## src/rtl/bmm_scheduler.sv

```systemverilog
// Tile sequencer for one bmm_partial multiplier: walks the SIZE x SIZE product one
// BLOCK_SIZE x BLOCK_SIZE output tile at a time and emits tiles row-major over valid/ready.
module bmm_scheduler #(
    parameter int unsigned BLOCK_SIZE = 2,
    parameter int unsigned DATA_WIDTH = 4,
    parameter int unsigned SIZE       = 4,
    parameter int unsigned TIMEOUT    = 16,
    localparam int unsigned NB = SIZE / BLOCK_SIZE,
    localparam int unsigned IW = (NB > 1) ? $clog2(NB) : 1,
    localparam int unsigned OW = BLOCK_SIZE * SIZE * DATA_WIDTH,
    localparam int unsigned RW = BLOCK_SIZE * BLOCK_SIZE * DATA_WIDTH
) (
    input  logic          clk,
    input  logic          rst,
    input  logic          start,
    input  logic          abort,
    output logic          busy,
    output logic          done,
    output logic          err_timeout,
    output logic          a_rd_en,
    output logic [IW-1:0] a_rd_idx,
    input  logic [OW-1:0] a_rd_data,
    output logic          b_rd_en,
    output logic [IW-1:0] b_rd_idx,
    input  logic [OW-1:0] b_rd_data,
    output logic [OW-1:0] mm_A_rows,
    output logic [OW-1:0] mm_B_cols,
    output logic          mm_valid_in,
    input  logic          mm_valid_out,
    input  logic [RW-1:0] mm_AB_partial,
    output logic          res_valid,
    input  logic          res_ready,
    output logic [RW-1:0] res_data,
    output logic [IW-1:0] res_row,
    output logic [IW-1:0] res_col
);

    localparam int unsigned  CW      = $clog2(TIMEOUT + 1);
    localparam logic [IW-1:0] LastIdx = IW'(NB - 1);

    typedef enum logic [2:0] {
        StIdle,
        StFetch,
        StLoad,
        StIssue,
        StWait,
        StWrite,
        StDone
    } state_e;

    state_e        state_q, state_d;
    logic [IW-1:0] row_q, row_d;
    logic [IW-1:0] col_q, col_d;
    logic [CW-1:0] cnt_q, cnt_d;
    logic          err_q, err_d;
    logic [OW-1:0] a_rows_q, a_rows_d;
    logic [OW-1:0] b_cols_q, b_cols_d;
    logic [RW-1:0] res_data_q, res_data_d;
    logic [IW-1:0] res_row_q, res_row_d;
    logic [IW-1:0] res_col_q, res_col_d;

    always_ff @(posedge clk) begin
        if (!rst) begin
            state_q    <= StIdle;
            row_q      <= '0;
            col_q      <= '0;
            cnt_q      <= '0;
            err_q      <= 1'b0;
            a_rows_q   <= '0;
            b_cols_q   <= '0;
            res_data_q <= '0;
            res_row_q  <= '0;
            res_col_q  <= '0;
        end else begin
            state_q    <= state_d;
            row_q      <= row_d;
            col_q      <= col_d;
            cnt_q      <= cnt_d;
            err_q      <= err_d;
            a_rows_q   <= a_rows_d;
            b_cols_q   <= b_cols_d;
            res_data_q <= res_data_d;
            res_row_q  <= res_row_d;
            res_col_q  <= res_col_d;
        end
    end

    always_comb begin
        state_d    = state_q;
        row_d      = row_q;
        col_d      = col_q;
        cnt_d      = cnt_q;
        err_d      = err_q;
        a_rows_d   = a_rows_q;
        b_cols_d   = b_cols_q;
        res_data_d = res_data_q;
        res_row_d  = res_row_q;
        res_col_d  = res_col_q;

        // Abort freezes every register except the state, so err_timeout survives it.
        if (abort) begin
            state_d = StIdle;
        end else begin
            unique case (state_q)
                StIdle: begin
                    if (start) begin
                        state_d = StFetch;
                        row_d   = '0;
                        col_d   = '0;
                        err_d   = 1'b0;
                    end
                end
                StFetch: state_d = StLoad;
                StLoad: begin
                    a_rows_d = a_rd_data;
                    b_cols_d = b_rd_data;
                    state_d  = StIssue;
                end
                StIssue: begin
                    cnt_d   = '0;
                    state_d = StWait;
                end
                StWait: begin
                    if (mm_valid_out) begin
                        res_data_d = mm_AB_partial;
                        res_row_d  = row_q;
                        res_col_d  = col_q;
                        state_d    = StWrite;
                    end else begin
                        cnt_d = cnt_q + CW'(1);
                        if (cnt_d == CW'(TIMEOUT)) begin
                            err_d   = 1'b1;
                            state_d = StIdle;
                        end
                    end
                end
                StWrite: begin
                    if (res_ready) begin
                        if (row_q == LastIdx && col_q == LastIdx) begin
                            state_d = StDone;
                        end else begin
                            if (col_q == LastIdx) begin
                                col_d = '0;
                                row_d = row_q + IW'(1);
                            end else begin
                                col_d = col_q + IW'(1);
                            end
                            state_d = StFetch;
                        end
                    end
                end
                StDone:  state_d = StIdle;
                default: state_d = StIdle;
            endcase
        end
    end

    assign busy        = (state_q != StIdle);
    assign done        = (state_q == StDone);
    assign err_timeout = err_q;
    assign a_rd_en     = (state_q == StFetch);
    assign b_rd_en     = (state_q == StFetch);
    assign a_rd_idx    = row_q;
    assign b_rd_idx    = col_q;
    assign mm_A_rows   = a_rows_q;
    assign mm_B_cols   = b_cols_q;
    assign mm_valid_in = (state_q == StIssue);
    assign res_valid   = (state_q == StWrite);
    assign res_data    = res_data_q;
    assign res_row     = res_row_q;
    assign res_col     = res_col_q;

endmodule

```

## config.mk

```make
export PLATFORM = ihp-sg13g2
export DESIGN_NAME = bmm_scheduler
export DESIGN_NICKNAME = d
export VERILOG_FILES = /design/src/rtl/bmm_scheduler.sv
export SDC_FILE = /design/constraint.sdc
export NUM_CORES = 1
export LEC_CHECK = 0
export BUFFER_PORTS_ARGS = -buffer_cell sg13g2_buf_4
export CORE_MARGIN = 20
export CORE_UTILIZATION = 26
export CTS_BUF_LIST = sg13g2_buf_4
export DETAILED_ROUTE_END_ITERATION = 10
export GPL_TIMING_DRIVEN = 0
export PLACE_DENSITY = 0.49
export RECOVER_POWER = 100
export SLEW_MARGIN = 20
export SYNTH_ARGS = -nofsm -noshare
export SYNTH_HDL_FRONTEND = slang
export SYNTH_SLANG_ARGS = --single-unit
```

## constraint.sdc

```tcl
create_clock -name clk -period 2.9 [get_ports clk]
set_input_delay 0.29 -clock clk [delete_from_list [all_inputs] [get_ports clk]]
set_output_delay 0.29 -clock clk [all_outputs]
set_load 0.05 [all_outputs]
```

==> results.json, run 1 <==
{
  "synthXorXnorAreaFrac_pct": 0,
  "synth_compound_area_share_pct": 5.96,
  "yosys.area_share.simple_pct": 17.4,
  "post-route-period-util_pct": 64.9,
  "worst_ep_arrival_time_ps": 2070,
  "clkLatencyLatePin_ps": 310,
  "hold_buffers": 0,
  "layout-area-overhead-vs-synth_pct": 37.2,
  "gp_congestion": 0.537,
  "synth.cell_area_um2": 7880,
  "via_count": 3458,
  "drv_fanout": 1,
  "die_h_um": 214,
  "metal4_length_um": 56,
  "max_freq_mhz": 531,
  "violations": "max-fanout violations",
  "wl_um": 19600,
  "seq_area_frac_synth_pct": 57.8,
  "die_w_um": 214,
  "p_leak_nw": 1220,
  "required_ps": 3090,
  "synthCells": 393,
  "slew_headroom_pct": 82.8,
  "wl_metal3_um": 10100,
  "cts_resized": 0,
  "dieArea_um2": 45800,
  "dr.pass1.iters": 6,
  "grt_pass1_wl_um": 28700,
  "start_util_pct": 26.7,
  "antenna_found_initial": 0,
  "ir_drop_mv": 1.71,
  "drcViolationCount": 0,
  "setup_ws_ps": 1020,
  "synthFlopType": "dfrbpq_1",
  "yosys_warnings": 1,
  "ys_types": 30,
  "htree_levels": 4,
  "cts.clk_slew.worst_paths_ps": 50,
  "clockBufferDepth": 2,
  "n_antenna_cell": 0,
  "postCtsSetupRepairBufs": 0,
  "root_buffer": "buf_4",
  "cts_sinks": 93,
  "outcome": "finished with violations",
  "drive_above_1_share_pct": 14.6,
  "path_max_fanout": 8,
  "setup_viol": 0,
  "postRouteAntennaNets": 0,
  "grt_pass1_vias": 3944,
  "cts_tree": "done",
  "muxShareOfSynthArea_pct": 15.0,
  "nNetsFinal": 790,
  "avgSynthCellArea_um2": 20.1,
  "cts_made_buffers": 17,
  "cap_violations": 0,
  "fin_crit_ps": 1880,
  "pin_count": 177,
  "viasPerCell": 4.90,
  "ys_ff_latch": 93,
  "dp_hpwl_um": 16300,
  "synth_comb_area_leader": "simple AND/OR/NAND/NOR gates",
  "hold_path_class": "input pin to register",
  "grt_max_degree": 17,
  "tap_cells": 0,
  "slew_viol_final": 0,
  "overflow": 0,
  "critPathLaunchType": "register",
  "coreArea_um2": 29600,
  "worstMarginPinSlew_ps": 432,
  "wl_per_cell_um": 27.8,
  "rows": 45,
  "crit_type": "register to register",
  "final.setup_skew_ps": 9.22,
  "grt_use_total_pct": 5.75,
  "tns_ps": 0,
  "wl_metal2_um": 9490,
  "dp_slack_ps": 949,
  "numPortBuffers": 175,
  "hold_violations": 0,
  "endpoint_kind": "register",
  "detail_route.iter0.violations": 92,
  "rsz0062_at_grt": "no",
  "p_per_area_nw_per_um2": 225
}
==> layer usage <==
| metal | share of wire [%] | up-vias | global-route usage [%] |
|---|---|---|---|
| Metal5 | 0.056 | - | 0 |
| Metal1 | - | 1924 | - |
| Metal2 | 48 | 1518 | 12.8 |
| Metal3 | 51 | 14 | 10.4 |
| Metal4 | 0.29 | 2 | 0 |
==> power by group <==
part / switching [W] / internal (W)
registers: 0.00000451 / 0.00174
clock network: 0.000291 / 0.000217
logic: 0.0000853 / 0.0000859
==> placed cells by master (no fill, tap or decap), types with 5 or more instances in the layout <==
cell type and count:
nand2b_1 25, a21oi_1 27, inv_1 12, buf_1 138, o21ai_1 8, buf_4 102, nor2_1 8, dfrbpq_1 93
and2_1 69, a22oi_1 8, nor3_1 5, nand2_1 25, mux2_1 65, nor2b_1 5, tiehi 93
==> registers in the layout, indices dropped and copies added (netlist names) <==
| signal | count |
|---|---|
| b_rd_idx | 1 |
| err_timeout | 1 |
| res_col | 1 |
| state_q | 3 |
| res_data | 16 |
| res_row | 1 |
| mm_B_cols | 32 |
| mm_A_rows | 32 |
| cnt_q | 5 |
| a_rd_idx | 1 |
==> critical path, cell delays in order, from the launching register on <==
cell	delay [ps]
dfrbpq_1	240
nand2b_1	160
nor4_1	350
buf_1	240
dlygate4sd3_1	440
buf_1	180
nand2b_1	110
a21oi_1	60
==> per-stage QoR <==
step	power, W	instances	instance area, um2	utilization (%)	hold slack [ps]
6_report	0.00243	705	10800	36.6	150
3_3_place_gp	0.00195	660	11100	37.5	296
4_1_cts	0.00247	705	11500	39.0	127
2_1_floorplan	0.00185	485	8550	-	288
5_1_grt	0.00252	705	10800	36.6	85.4
3_5_place_dp	0.00195	685	11300	38.1	303
==> worst paths after layout <==
check	to	startpoint	slack (ps)	cells past startpoint
worst max-delay path	res_data[14]	state_q[2]	1020	7
worst min-delay path	res_data[4]	mm_AB_partial[4]	150	3
worst max register to register	res_data[14]	state_q[2]	1020	7
worst min register to register	res_data[1]	res_data[1]	310	2
==> layout make-up <==
cell class              count  area (um2)
fillers                  1931       18700
flip-flops and latches     93        4560
multi-input cells         265        3000
repair buffers            200        2060
tie cells                  93         675
clock buffers              17         247
plain buffers              25         214
inverters                   9        49.0
clock inverters             3        16.3
==> cells in the mapped netlist, types with 7 or more instances <==
master     n  area [um2]
a21oi_1   27         245
a22oi_1    8        86.8
and2_1    69         626
buf_1     13        94.3
buf_2      8        72.6
dfrbpq_1  93        4560
inv_1      9        49.0
mux2_1    65        1180
nand2_1   25         181
nand2b_1  24         218
nor2_1     7        50.8
o21ai_1    8        72.6
==> kinds of logic (layout without fill, tap and decap cells) <==
kind of cell / after synthesis / count (layout)
compound gates: 48 / 48
buf+inv: 34 / 254
flops: 93 / 93
mux: 65 / 65
other cells: 1 / 93
simple gates: 152 / 152
No activity file was read; power rests on OpenSTA's default activity.
==> run 2: changes to the inputs <==
- ABC_AREA: unset -> 1
- PLACE_DENSITY: 0.49 -> 0.51
- clock period: 2.9 -> 1.7 ns (I/O delays scaled with it)
==> run 2 against run 1 <==
Net effect: the run still ends with max-fanout violations unresolved; hold slack worse by 110 ps; clock skew down 2.0 ps; sequential power up 71%; first-iteration DRC count up 53%; die area down 3.0%; combinational power up 110%; area after synthesis down 3.7%; routed wire length up 3.2%; clock power up 67%; sequential share of layout area up 0.28 points; flip-flop and latch count unchanged.
==> results.json, run 2 <==
{
  "outcome": "finished with violations",
  "violations": "max-fanout violations",
  "coreArea_um2": 28300,
  "numPortBuffers": 175,
  "hold_path_class": "input pin to register",
  "reg2regPathDepth": 10,
  "htree_levels": 4,
  "yosysTopAreaCell": "dfrbpq_1",
  "cts.clk_slew.worst_paths_ps": 50,
  "via_count": 3834,
  "multiInputGateArea_um2": 2140,
  "wl_metal2_um": 9980,
  "seq_area_frac_synth_pct": 60.0,
  "drcViolationCount": 0,
  "die_w_um": 211,
  "layout-area-overhead-vs-synth_pct": 41.5,
  "synth.area.top_cells": "dfrbpq_1 60%, a21oi_1 11%, o21ai_1 11%, inv_1 6.8%, nand2_1 2.2%",
  "path_cells": "buf_8 -> buf_1 -> nand3_1 -> nor2_1 -> buf_8 -> buf_2 -> buf_8 -> buf_1 -> o21ai_1 -> a21oi_1",
  "dieArea_um2": 44500,
  "viasPerCell": 4.85,
  "ys_top_cells_by_count": "95 x inv_1, 93 x dfrbpq_1, 89 x a21oi_1, 88 x o21ai_1, 23 x nand2_1",
  "final_cell_mix": "133 x buf_1, 106 x buf_4, 98 x inv_1, 93 x dfrbpq_1, 93 x tiehi",
  "overflow": 0,
  "synthFlopType": "dfrbpq_1",
  "pwr-share-clk_pct": 20.3,
  "clkLatencyLatePin_ps": 300,
  "rows": 44,
  "root_buffer": "buf_4",
  "slowest_stage": "dfrbpq_1",
  "drive_above_1_share_pct": 15.6,
  "switching_power_w": 0.000692,
  "cts_made_buffers": 17,
  "hold_path_depth": 3,
  "stdcell_area_um2": 10700,
  "grt_use_total_pct": 6.13,
  "ir_drop_mv": 3.46,
  "critPathLaunchType": "register",
  "ff_latch_area_um2": 4560,
  "cts_tree": "done",
  "nNetsFinal": 875,
  "wl_per_cell_um": 25.7,
  "r2r_setup_slack_ps": 150,
  "pwr-share-seq_pct": 71.3,
  "synthCells": 463,
  "crit_top_cell": "buf_8",
  "detail_route.iter0.violations": 141,
  "worstReg2RegEnd": "res_data[9]",
  "wl_um": 20300,
  "fillers": 1869,
  "tap_cells": 0,
  "reg2reg_from": "state_q[2]",
  "p_comb_share_pct": 8.4,
  "postRouteAntennaNets": 0,
  "hold_violations": 0,
  "postPlaceCellArea_um2": 11000,
  "grt_max_degree": 17,
  "endpoint": "res_data[9]",
  "start_util_pct": 26.8,
  "n_antenna_cell": 0,
  "internal_power_w": 0.00352,
  "crit_type": "register to register",
  "yosysMostFrequentCell": "inv_1",
  "grt_pass1_wl_um": 29900,
  "synth.cell_area_um2": 7590,
  "antenna_found_initial": 0,
  "dr.pass1.iters": 4,
  "p_leak_nw": 1140,
  "final_common_cell": "buf_1",
  "avgSynthCellArea_um2": 16.4,
  "ys_ff_latch": 93,
  "path_buf_inv": 6,
  "gp_congestion": 0.587,
  "endpoint_kind": "register",
  "critPathMaxStageDelay_ps": 200,
  "dp_hpwl_um": 17100,
  "clockBufferDepth": 2,
  "synth_top_area_share_pct": 60.0,
  "slew_viol_final": 0,
  "path_max_fanout": 8,
  "setup_viol": 0,
  "place_inst": 758,
  "die_h_um": 211,
  "fin_crit_ps": 1550,
  "max_freq_mhz": 646,
  "metal4_length_um": 92,
  "crit_family": "buffers and inverters",
  "crit_cells": 10,
  "slew_headroom_pct": 89.4,
  "drv_fanout": 1,
  "pin_count": 177,
  "yosys_warnings": 1,
  "sw_frac_of_total_pct": 16.4,
  "rsz0062_at_grt": "no",
  "worst_ep_arrival_time_ps": 1720,
  "finalNonFillerCells": 790,
  "crit_start": "state_q[2]",
  "cap_violations": 0,
  "p_per_area_nw_per_um2": 392,
  "post-route-period-util_pct": 91.0,
  "ys_types": 16,
  "worstMarginPinSlew_ps": 266,
  "grt_pass1_vias": 4083,
  "final.setup_skew_ps": 7.20,
  "cts_sinks": 93,
  "wl_metal3_um": 10200,
  "required_ps": 1870
}
## run 2: worst min path at each step
stage,start,to
after floorplan,cnt_q[3],cnt_q[3]
after global placement,mm_A_rows[6],mm_A_rows[6]
after detailed placement,mm_A_rows[5],mm_A_rows[5]
after CTS,mm_AB_partial[15],res_data[15]
after global routing,mm_AB_partial[9],res_data[9]
final,mm_AB_partial[4],res_data[4]
## run 2: layout make-up
type	count	share of cell area, %
sequential	93	42.4
timing repair buffer	215	21.1
multi-input combinational	244	20.0
tie	93	6.28
inverter	95	4.81
buffer	30	3.01
clock buffer	17	2.30
clock inverter	3	0.152
## run 2: metal layers
layer   part of all wire (%)  track usage [%]  up-vias
Metal1                     -                -     2121
Metal2                    49             13.7     1687
Metal3                    50             11.1       26
Metal4                  0.45                0        0
Metal5                     0                0        -
## run 2: logic make-up after synthesis
logic type	count (synthesis)	share of synthesized area, %
and+or+nand+nor	66	7.00
xor gates and xnor gates	1	0.191
DFF	93	60.0
AOI/OAI and AO/OA	177	21.1
other	1	0.0956
buffers and inverters	125	11.6
## run 2: per-stage QoR
step	setup slack, ps	util [%]	total power, W	setup TNS (ps)	hold slack [ps]
2_1_floorplan	307	-	0.00322	0	266
3_3_place_gp	523	38.1	0.00340	0	278
3_5_place_dp	-31.3	38.8	0.00341	-84.8	281
4_1_cts	57.2	39.8	0.00427	0	9.28
5_1_grt	4.33	37.9	0.00438	0	0.516
6_report	153	37.9	0.00421	0	35.7
## run 2: timing repair
| item | in CTS | in global routing |
|---|---|---|
| endpoints found under the hold margin | 0 | 9 |
| cloned | 0 | 0 |
| hold buffers | 0 | 9 |
| gates resized for setup | 1 | 7 |
| pin swaps | 0 | 1 |
| setup endpoints to repair | 37 | 49 |
| setup buffers | 0 | 3 |
## run 2: power groups by stage
stage | Sequential, W | Clock, W | Combinational (W)
5_1_grt | 0.00300 | 0.000986 | 0.000389
3_3_place_gp | 0.00305 | 0 | 0.000354
6_report | 0.00300 | 0.000853 | 0.000354
3_5_place_dp | 0.00305 | 0 | 0.000364
2_1_floorplan | 0.00309 | 0 | 0.000125
4_1_cts | 0.00300 | 0.000902 | 0.000366
## run 2: tightest hold or removal path: stages
cell	delay (ps)
buf_4	60
inv_1	30
a21oi_1	50
==> run 3: changes to the inputs <==
- CORE_UTILIZATION: 26 -> 46
- PLACE_DENSITY: 0.51 -> 0.81
==> run 3 against run 2 <==
Net effect: routed wire length decreased by 5.6%; critical path depth stayed put; critical endpoint is now res_data[4]; first-iteration DRC count increased by 18%; cell area is 1.7% lower; critical path type unchanged; sequential power barely moved; total power shrank 0.29%; combinational power is 4% lower; sequential share of layout area grew 0.75 points; the flow still finishes with violations (max-fanout violations); via count is 0.18% higher; global-route usage increased by 3.1 points; clock power barely moved; setup slack lost 26 ps.
==> results.json, run 3 (same netlist as run 2, synthesis figures left out) <==
{
  "slew_viol_final": 0,
  "tns_ps": 0,
  "endpoint_kind": "register",
  "setup_viol": 0,
  "via_count": 3841,
  "stdcell_area_um2": 10600,
  "postRouteAntennaNets": 0,
  "p_leak_nw": 392,
  "worstReg2RegEnd": "res_data[4]",
  "worstMarginPinSlew_ps": 256,
  "rows": 33,
  "htree_levels": 4,
  "slew_headroom_pct": 89.8,
  "cts_made_buffers": 17,
  "worst_ep_arrival_time_ps": 1740,
  "dr.pass1.iters": 4,
  "hold_ws_ps": 41.2,
  "endpoint": "res_data[4]",
  "dp_hpwl_um": 16000,
  "reg2reg_from": "state_q[2]",
  "grt_max_degree": 17,
  "clkLatencyLatePin_ps": 290,
  "grt_pass1_vias": 4050,
  "reg2regPathDepth": 10,
  "root_buffer": "buf_4",
  "hold_path_class": "input pin to register",
  "critPathLaunchType": "register",
  "layout-area-overhead-vs-synth_pct": 39.0,
  "wl_um": 19100,
  "gp_congestion": 0.595,
  "coreArea_um2": 16000,
  "cts.clk_slew.worst_paths_ps": 50,
  "antenna_found_initial": 0,
  "die_w_um": 168,
  "ff_latch_area_um2": 4560,
  "pin_count": 177,
  "post-route-period-util_pct": 92.6,
  "required_ps": 1860,
  "viasPerCell": 4.92,
  "max_freq_mhz": 635,
  "wl_per_cell_um": 24.5,
  "r2r_setup_slack_ps": 130,
  "detail_route.iter0.violations": 166,
  "overflow": 0,
  "fin_crit_ps": 1570,
  "final_common_cell": "buf_1",
  "drcViolationCount": 0,
  "final_cell_mix": "139 x buf_1, 105 x buf_4, 98 x inv_1, 93 x dfrbpq_1, 93 x tiehi",
  "hold_buffers": 0,
  "hold_violations": 0,
  "crit_type": "register to register",
  "grt_use_total_pct": 9.28,
  "cap_violations": 0,
  "crit_start": "state_q[2]",
  "violations": "max-fanout violations",
  "numPortBuffers": 175,
  "clockBufferDepth": 2,
  "drv_fanout": 1,
  "ir_drop_mv": 5.08,
  "tap_cells": 0,
  "rsz0062_at_grt": "no",
  "n_antenna_cell": 0,
  "multiInputGateArea_um2": 2140,
  "cts_sinks": 93,
  "fillers": 855,
  "die_h_um": 168,
  "outcome": "finished with violations",
  "nNetsFinal": 865,
  "path_max_fanout": 8,
  "start_util_pct": 47.5,
  "final.setup_skew_ps": 6.47,
  "dieArea_um2": 28400,
  "grt_pass1_wl_um": 29100,
  "cts_tree": "done",
  "drive_above_1_share_pct": 14.9,
  "p_per_area_nw_per_um2": 398,
  "postPlaceCellArea_um2": 11000
}
-- run 3: what timing repair did --
action,CTS,global route
endpoints found under the setup margin,0,48
setup buffers,0,2
gates resized for setup,0,2
-- run 3: cell type report --
type / count / area share [%]
clock buffer: 17 / 2.34
inverter: 95 / 4.90
multi-input combinational: 244 / 20.3
buffer: 30 / 2.85
sequential: 93 / 43.2
tie: 93 / 6.39
timing repair buffer: 205 / 19.9
clock inverter: 3 / 0.155
-- run 3: layer usage --
metal   up-vias  wire [um]  global-route usage (%)
Metal2     1714       9980                    23.0
Metal5        -          0                       0
Metal4        0        134                  0.0322
Metal1     2095          -                       -
Metal3       32       9020                    15.0
-- run 3: report_power, final --
part | internal, W | total (W) | switching, W
clock | 0.000371 | 0.000855 | 0.000484
sequential | 0.00299 | 0.00300 | 0.0000130
combinational | 0.000145 | 0.000340 | 0.000196
-- run 3: worst max-delay path, cell delays in order, from the launching register on --
cell and delay, ps:
dfrbpq_1 200, buf_8 70, buf_1 150, nand3_1 180, nor2_2 70, buf_1 90, buf_1 200, buf_8 130
buf_1 190, o21ai_1 90, a21oi_1 80
-- run 3: worst min-delay path by stage --
stage                            startpoint             to  slack (ps)  cells after the start
final                     mm_AB_partial[10]   res_data[10]          40                      3
after global routing      mm_AB_partial[10]   res_data[10]           9                      3
after CTS                 mm_AB_partial[10]   res_data[10]          30                      3
after detailed placement      mm_A_rows[22]  mm_A_rows[22]         280                      2
after global placement         mm_B_cols[9]   mm_B_cols[9]         280                      2
after floorplan                    cnt_q[3]       cnt_q[3]         270                      2
-- run 3: metrics by stage --
step	utilization (%)	std cells	power (W)	setup slack, ps
2_1_floorplan	-	555	0.00322	307
3_3_place_gp	67.6	730	0.00339	610
4_1_cts	70.5	778	0.00424	17.5
5_1_grt	66.0	780	0.00432	4.27
6_report	66.0	780	0.00420	126
3_5_place_dp	68.8	758	0.00341	83.7
